===== config.mk =====
export PLATFORM = ihp-sg13g2
export DESIGN_NAME = line_fill_ctrl_flat
export DESIGN_NICKNAME = d
export VERILOG_FILES = /design/src/rtl/cache_pkg.sv /design/src/rtl/line_fill_ctrl_if.sv /design/src/rtl/line_fill_ctrl_buf.sv /design/src/rtl/line_fill_ctrl.sv /design/src/flat_wrapper.sv
export SDC_FILE = /design/constraint.sdc
export NUM_CORES = 1
export LEC_CHECK = 0
export ABC_AREA = 1
export BUFFER_PORTS_ARGS = -buffer_cell sg13g2_buf_2
export CORE_UTILIZATION = 54
export CTS_CLUSTER_SIZE = 6
export DETAILED_ROUTE_END_ITERATION = 6
export PLACE_DENSITY_LB_ADDON = 0.1
export SYNTH_ARGS = -nofsm -noshare
export SYNTH_HDL_FRONTEND = slang
export SYNTH_SLANG_ARGS = --single-unit

===== constraint.sdc =====
create_clock -name clk -period 2.05 [get_ports clk]
set_input_delay 0.3075 -clock clk [delete_from_list [all_inputs] [get_ports clk]]
set_output_delay 0.3075 -clock clk [all_outputs]
set_load 0.005 [all_outputs]

===== src/rtl/cache_pkg.sv =====
`default_nettype none
// ============================================================================
//  Module   : cache_pkg
//  Purpose  : Shared geometry, fill FSM state type and line packing helper
//             for the direct-mapped cache refill path.
//  Revision : 1.0 - initial release
// ============================================================================
package cache_pkg;

    localparam int TAG_W          = 3;
    localparam int INDEX_W        = 10;
    localparam int WORD_W         = 32;
    localparam int WORDS_PER_LINE = 4;
    localparam int LINE_W         = WORDS_PER_LINE * WORD_W;
    localparam int ADDR_W         = TAG_W + INDEX_W + 2;

    typedef enum logic [1:0] {
        IDLE  = 2'd0,
        FETCH = 2'd1,
        DONE  = 2'd2,
        ERR   = 2'd3
    } fill_state_t;

    // Word 0 sits in the most significant slot of the line.
    function automatic int slot_msb(input int slot);
        return LINE_W - 1 - WORD_W * slot;
    endfunction

endpackage
`default_nettype wire


===== src/rtl/line_fill_ctrl_if.sv =====
`default_nettype none
// ============================================================================
//  Module   : line_fill_ctrl_if
//  Purpose  : Word-wide main memory read port (req/ack handshake).
//             master = refill engine, slave = memory.
//  Revision : 1.0 - initial release
// ============================================================================
interface line_fill_ctrl_if;
    import cache_pkg::*;

    logic                  mem_req;
    logic [ADDR_W-1:0]     mem_addr;
    logic                  mem_ack;
    logic [WORD_W-1:0]     mem_rdata;

    modport master (
        output mem_req,
        output mem_addr,
        input  mem_ack,
        input  mem_rdata
    );

    modport slave (
        input  mem_req,
        input  mem_addr,
        output mem_ack,
        output mem_rdata
    );

endinterface
`default_nettype wire


===== src/rtl/line_fill_ctrl_buf.sv =====
`default_nettype none
// ============================================================================
//  Module   : line_fill_buf
//  Purpose  : Four-word line assembly buffer. Exposes both the registered
//             line and the line as it will look after the pending write, so
//             the controller can publish a complete line on the last ack.
//  Revision : 1.0 - initial release
// ============================================================================
module line_fill_buf
    import cache_pkg::*;
(
    input  wire logic              clk,
    input  wire logic              rst_n,
    input  wire logic              clr,
    input  wire logic              we,
    input  wire logic [1:0]        slot,
    input  wire logic [WORD_W-1:0] wdata,
    output logic      [LINE_W-1:0] line_q,
    output logic      [LINE_W-1:0] line_d
);

    // Next buffer contents: clear wins over a write.
    always_comb begin
        line_d = line_q;
        if (clr) begin
            line_d = '0;
        end else if (we) begin
            for (int k = 0; k < WORDS_PER_LINE; k++) begin
                if (int'(slot) == k) begin
                    line_d[slot_msb(k) -: WORD_W] = wdata;
                end
            end
        end
    end

    // Buffer storage.
    always_ff @(posedge clk or negedge rst_n) begin
        if (!rst_n) begin
            line_q <= '0;
        end else begin
            line_q <= line_d;
        end
    end

endmodule
`default_nettype wire


===== src/rtl/line_fill_ctrl.sv =====
`default_nettype none
// ============================================================================
//  Module   : line_fill_ctrl
//  Purpose  : Cache miss refill engine. Fetches the four words of a line over
//             a req/ack memory port, assembles them and pulses fill_done with
//             line/tag/index for the cache write, or fill_err on ack timeout.
//  Options  : CRITICAL_WORD_FIRST_EN - start at fill_offset, wrap modulo 4,
//             and report the first returned word on crit_valid/crit_word.
//  Revision : 1.0 - initial release
// ============================================================================
module line_fill_ctrl
    import cache_pkg::*;
#(
    parameter int ACK_TIMEOUT = 64
)(
    input  wire logic               clk,
    input  wire logic               rst_n,
    input  wire logic               fill_req,
    input  wire logic [TAG_W-1:0]   fill_tag,
    input  wire logic [INDEX_W-1:0] fill_index,
    input  wire logic [1:0]         fill_offset,
    output logic                    fill_busy,
    output logic                    fill_done,
    output logic                    fill_err,
    output logic [LINE_W-1:0]       fill_line,
    output logic [TAG_W-1:0]        fill_tag_q,
    output logic [INDEX_W-1:0]      fill_index_q,
`ifdef CRITICAL_WORD_FIRST_EN
    output logic                    crit_valid,
    output logic [WORD_W-1:0]       crit_word,
`endif
    line_fill_ctrl_if.master        mem
);

    localparam int TO_W = (ACK_TIMEOUT > 2) ? $clog2(ACK_TIMEOUT) : 1;
    localparam logic [TO_W-1:0] TO_LAST = TO_W'(ACK_TIMEOUT - 1);

    fill_state_t         state;
    fill_state_t         state_nx;
    logic [1:0]          ptr;
    logic [1:0]          nword;
    logic [TO_W-1:0]     to_cnt;
    logic [1:0]          start_ptr;
    logic                start;
    logic                take;
    logic                last;
    logic                tmo;
    logic [LINE_W-1:0]   buf_q;
    logic [LINE_W-1:0]   buf_d;

    assign start = (state == IDLE)  && fill_req;
    assign take  = (state == FETCH) && mem.mem_ack;
    assign last  = take && (nword == 2'd3);
    assign tmo   = (state == FETCH) && !mem.mem_ack && (to_cnt == TO_LAST);

`ifdef CRITICAL_WORD_FIRST_EN
    logic first;
    assign start_ptr = fill_offset;
`else
    logic unused_offset;
    assign start_ptr     = 2'd0;
    assign unused_offset = ^fill_offset;
`endif

    line_fill_buf u_buf (
        .clk    (clk),
        .rst_n  (rst_n),
        .clr    (start),
        .we     (take),
        .slot   (ptr),
        .wdata  (mem.mem_rdata),
        .line_q (buf_q),
        .line_d (buf_d)
    );

    // State register.
    always_ff @(posedge clk or negedge rst_n) begin
        if (!rst_n) begin
            state <= IDLE;
        end else begin
            state <= state_nx;
        end
    end

    // Next-state logic: DONE and ERR are single-cycle report states.
    always_comb begin
        state_nx = state;
        case (state)
            IDLE:    if (start) state_nx = FETCH;
            FETCH:   begin
                         if (last)     state_nx = DONE;
                         else if (tmo) state_nx = ERR;
                     end
            DONE:    state_nx = IDLE;
            ERR:     state_nx = IDLE;
            default: state_nx = IDLE;
        endcase
    end

    // State-decoded outputs; mem_req falls with the async reset of state.
    always_comb begin
        fill_busy    = (state != IDLE);
        fill_done    = (state == DONE);
        fill_err     = (state == ERR);
        mem.mem_req  = (state == FETCH);
        mem.mem_addr = {fill_tag_q, fill_index_q, ptr};
    end

    // Request capture and word/ack-timeout counters.
    always_ff @(posedge clk or negedge rst_n) begin
        if (!rst_n) begin
            fill_tag_q   <= '0;
            fill_index_q <= '0;
            ptr          <= '0;
            nword        <= '0;
            to_cnt       <= '0;
        end else if (start) begin
            fill_tag_q   <= fill_tag;
            fill_index_q <= fill_index;
            ptr          <= start_ptr;
            nword        <= '0;
            to_cnt       <= '0;
        end else if (take) begin
            ptr          <= ptr + 2'd1;
            nword        <= nword + 2'd1;
            to_cnt       <= '0;
        end else if (state == FETCH) begin
            to_cnt       <= to_cnt + 1'b1;
        end
    end

    // Publish the completed line (including the word arriving now) on the last ack.
    always_ff @(posedge clk or negedge rst_n) begin
        if (!rst_n) begin
            fill_line <= '0;
        end else if (last) begin
            fill_line <= buf_d;
        end
    end

`ifdef CRITICAL_WORD_FIRST_EN
    // Critical-word report: one pulse after the first ack of each fill.
    always_ff @(posedge clk or negedge rst_n) begin
        if (!rst_n) begin
            first      <= 1'b0;
            crit_valid <= 1'b0;
            crit_word  <= '0;
        end else begin
            crit_valid <= take && first;
            if (take && first) begin
                crit_word <= mem.mem_rdata;
            end
            if (start) begin
                first <= 1'b1;
            end else if (take) begin
                first <= 1'b0;
            end
        end
    end
`endif

endmodule
`default_nettype wire

===== src/flat_wrapper.sv =====
// flat-port wrapper written by rule: the top's interface ports become plain ports
module line_fill_ctrl_flat import cache_pkg::*;
#(
    parameter int ACK_TIMEOUT = 64
)
  (clk, rst_n, fill_req, fill_tag, fill_index, fill_offset, fill_busy, fill_done, fill_err, fill_line, fill_tag_q, fill_index_q, mem_mem_req, mem_mem_addr, mem_mem_ack, mem_mem_rdata);
  line_fill_ctrl_if mem_i ();
  input  wire logic clk;
  input  wire logic rst_n;
  input  wire logic fill_req;
  input  wire logic [TAG_W-1:0] fill_tag;
  input  wire logic [INDEX_W-1:0] fill_index;
  input  wire logic [1:0] fill_offset;
  output logic fill_busy;
  output logic fill_done;
  output logic fill_err;
  output logic [LINE_W-1:0] fill_line;
  output logic [TAG_W-1:0] fill_tag_q;
  output logic [INDEX_W-1:0] fill_index_q;
  output wire logic [$bits(mem_i.mem_req)-1:0] mem_mem_req;
  output wire logic [$bits(mem_i.mem_addr)-1:0] mem_mem_addr;
  input wire logic [$bits(mem_i.mem_ack)-1:0] mem_mem_ack;
  input wire logic [$bits(mem_i.mem_rdata)-1:0] mem_mem_rdata;
  assign mem_mem_req = mem_i.mem_req;
  assign mem_mem_addr = mem_i.mem_addr;
  assign mem_i.mem_ack = mem_mem_ack;
  assign mem_i.mem_rdata = mem_mem_rdata;
  line_fill_ctrl #(.ACK_TIMEOUT(ACK_TIMEOUT)) u_core (.clk(clk), .rst_n(rst_n), .fill_req(fill_req), .fill_tag(fill_tag), .fill_index(fill_index), .fill_offset(fill_offset), .fill_busy(fill_busy), .fill_done(fill_done), .fill_err(fill_err), .fill_line(fill_line), .fill_tag_q(fill_tag_q), .fill_index_q(fill_index_q), .mem(mem_i));
endmodule

==> reports/summary.txt <==
#FFs+latches synth - 281
Post-synth net total - 1413
Tcrit/Tclk final - 80.7%
Pins Over Slew Limit - 0
Vias in the first global route - 10600
Pins over their fanout limit - 0
Final Skew - 0.00616 ns
Die Width - 243 µm
Max stage delay on crit path - 0.30 ns
Final hold viol count - 0
Vias - 10300
First-pass DRT Iterations - 5
Crit-path max FO - 8
Placement Cell Area - 25600 µm²
GRT overflow - 0
Post-route ant nets - 0
DRT iter0 DRCs - 592
Die area - 58900 µm²
Crit end category - flip-flop
WP data arrival - 1.85 ns
Tapcells - 0
Final TNS setup - 0 ns
Max clock buf depth - 3
Hold buffer count at cts - 0
Crit path kind - flip-flop to flip-flop
Synth-to-Final Area Change - 20.0%
Register area share after synthesis - 59.1%
Num rows - 54
Hold depth - 2
Clock Latency Late Sink - 0.32 ns
R2R cell count - 8
RSZ-0062 raised after global routing - false
Placed Instances - 1661
Cells along the critical path - nand3_1 > buf_1 > inv_4 > nand2b_1 > buf_1 > nand2b_1 > nand3_1 > nand2_1
GRT Overall Usage - 10.8%
Core area - 42300 µm²
Synthesized area per cell - 17.1 µm²
Post_cts resized - 0
Outcome - finished, final reports clean
H-Tree Depth - 3
Postcts setup bufs - 0
Largest net degree at the start of global routing - 9
IO Count - 211
Max Clk Rate - 605 MHz
Post-layout nets - 1770
Port Buffer Count - 208
Share of cells above drive strength 1 - 16.9%
Syn Inst Count - 1362
# setup viols final - 0
Worst slew margin - 86.7%
Initial antenna violation count - 0
Metal4 routed WL - 1060 µm
# Max-Cap Violations - 0
FILL cells - 2065
CP Launch Type - flip-flop
Yosys warnings - 1
First-pass GRT wire length - 73800 µm
Drt wl/cell - 28.1 µm
Final wirelength - 48300 µm
Final non-filler cell total - 1719
Residual DRC count - 0
CTS tree - built
LEAKAGE - 1100 nW
P per Cell Area - 771 nW/µm²
Slowest cell on the critical path - nand2b_1
DR WL Metal3 - 21000 µm
Design Area, Final - 28000 µm²
GPL Wtd Cong - 0.546
Worst endpoint required time - 2.24 ns
Total clock sinks - 281
Post-synthesis cell type count - 22
Vias per inst - 5.98
Worst Max-Slew Pin Slew - 0.334 ns
Die H - 243 µm
Peak VDD IR - 9.92 mV
Period minus WS final - 1.65 ns
# diodes - 0
Root buffer cell - buf_8
Hold Path Class - primary input to flip-flop
Worst-path clk slew - 0.02 ns
Post-Synthesis Cell Area - 23300 µm²
DP HPWL - 37300 µm
DRT Metal2 WL - 26200 µm
Total power - 21.6 mW
Initial core utilization - 55.1%
CTS Buf Count - 56
## placed cells by master (no fill, tap or decap), types with 16 or more instances in the layout
cell,Yosys,final
inv_1,15,16
nand3_1,130,130
nor2b_1,128,128
nand2b_1,131,131
buf_16,0,48
nand2_1,265,265
buf_2,31,219
buf_1,35,177
dfrbpq_1,281,281
nor3_1,137,137
nor2_1,16,16
and2_1,128,128
## cell usage after synthesis
master | instances | area (µm²)
dfrbpq_1 | 281 | 13800
nand2_1 | 265 | 1920
nor3_1 | 137 | 1240
nand2b_1 | 131 | 1190
nand3_1 | 130 | 1180
and2_1 | 128 | 1160
nor2b_1 | 128 | 1160
buf_1 | 35 | 254
buf_4 | 32 | 464
buf_2 | 31 | 281
nor2_1 | 16 | 116
inv_1 | 15 | 81.6
mux2_1 | 13 | 236
a21oi_1 | 4 | 36.3
buf_8 | 3 | 70.8
nand2_2 | 3 | 32.7
inv_2 | 2 | 14.5
inv_4 | 2 | 21.8
nand2b_2 | 2 | 29.0
o21ai_1 | 2 | 18.1
nand4_1 | 1 | 10.9
nor3_2 | 1 | 16.3
## kinds of logic after synthesis
family	count (synthesis)	share of synthesized area [%]
buffers and inverters	120	5.10
multiplexers	13	1.01
AND/OR/NAND/NOR	942	34.6
flip-flops	281	59.1
AO/OA/AOI/OAI	6	0.234
## routing by layer
layer | track usage, % | share of wire, %
Metal5 | 0 | 0
Metal2 | 27.2 | 54
Metal3 | 16.9 | 44
Metal4 | 0 | 2.2
## power breakdown
group	internal (mW)	switching, mW	total (mW)
clock	3.70	1.72	5.42
combinational	2.43	2.62	5.06
sequential	10.5	0.553	11.1
## final cells by class
type / count / area, µm² / area share [%]
Timing Repair Buffer: 400 / 3340 / 11.9
Clock inverter: 1 / 5.44 / 0.0195
Clock buffer: 57 / 2390 / 8.54
Sequential cell: 281 / 13800 / 49.2
Inverter: 19 / 118 / 0.422
Multi-Input combinational cell: 961 / 8350 / 29.9
## flip-flops by register name, summed over array words and instances, names as in the netlist
| name | count |
|---|---|
| u_core.fill_line | 128 |
| u_core.nword | 2 |
| u_core.state | 2 |
| u_core.ptr | 2 |
| u_core.fill_index_q | 10 |
| u_core.to_cnt | 6 |
| u_core.fill_tag_q | 3 |
| u_core.u_buf.line_q | 128 |
## final timing paths
check | from | slack (ns) | endpoint
worst max-delay path | u_core.state[0] | 0.40 | u_core.fill_line[38]
worst min-delay path | fill_index[8] | 0.18 | u_core.fill_index_q[8]
worst max register to register | u_core.state[0] | 0.40 | u_core.fill_line[38]
worst min register to register | u_core.fill_line[75] | 0.29 | u_core.fill_line[75]
max in group asynchronous | rst_n | 1.11 | u_core.fill_index_q[0]
min in group asynchronous | rst_n | 0.37 | u_core.u_buf.line_q[47]
## per-stage QoR
step,hold slack (ns),setup slack (ns),utilization (%)
after floorplan,0.264,0.977,-
after CTS,0.156,0.382,66.1
final,0.184,0.396,66.1
after global routing,0.149,0.208,66.1
after global placement,0.279,0.294,60.4
after detailed placement,0.284,0.283,60.4
## worst max-delay path, delay by kind of cell, from the launching register on
family	cells	cell delay [ns]
flops	1	0.22
simple gates	5	0.79
buf+inv	3	0.52
Power figures use the tool's default switching activity.
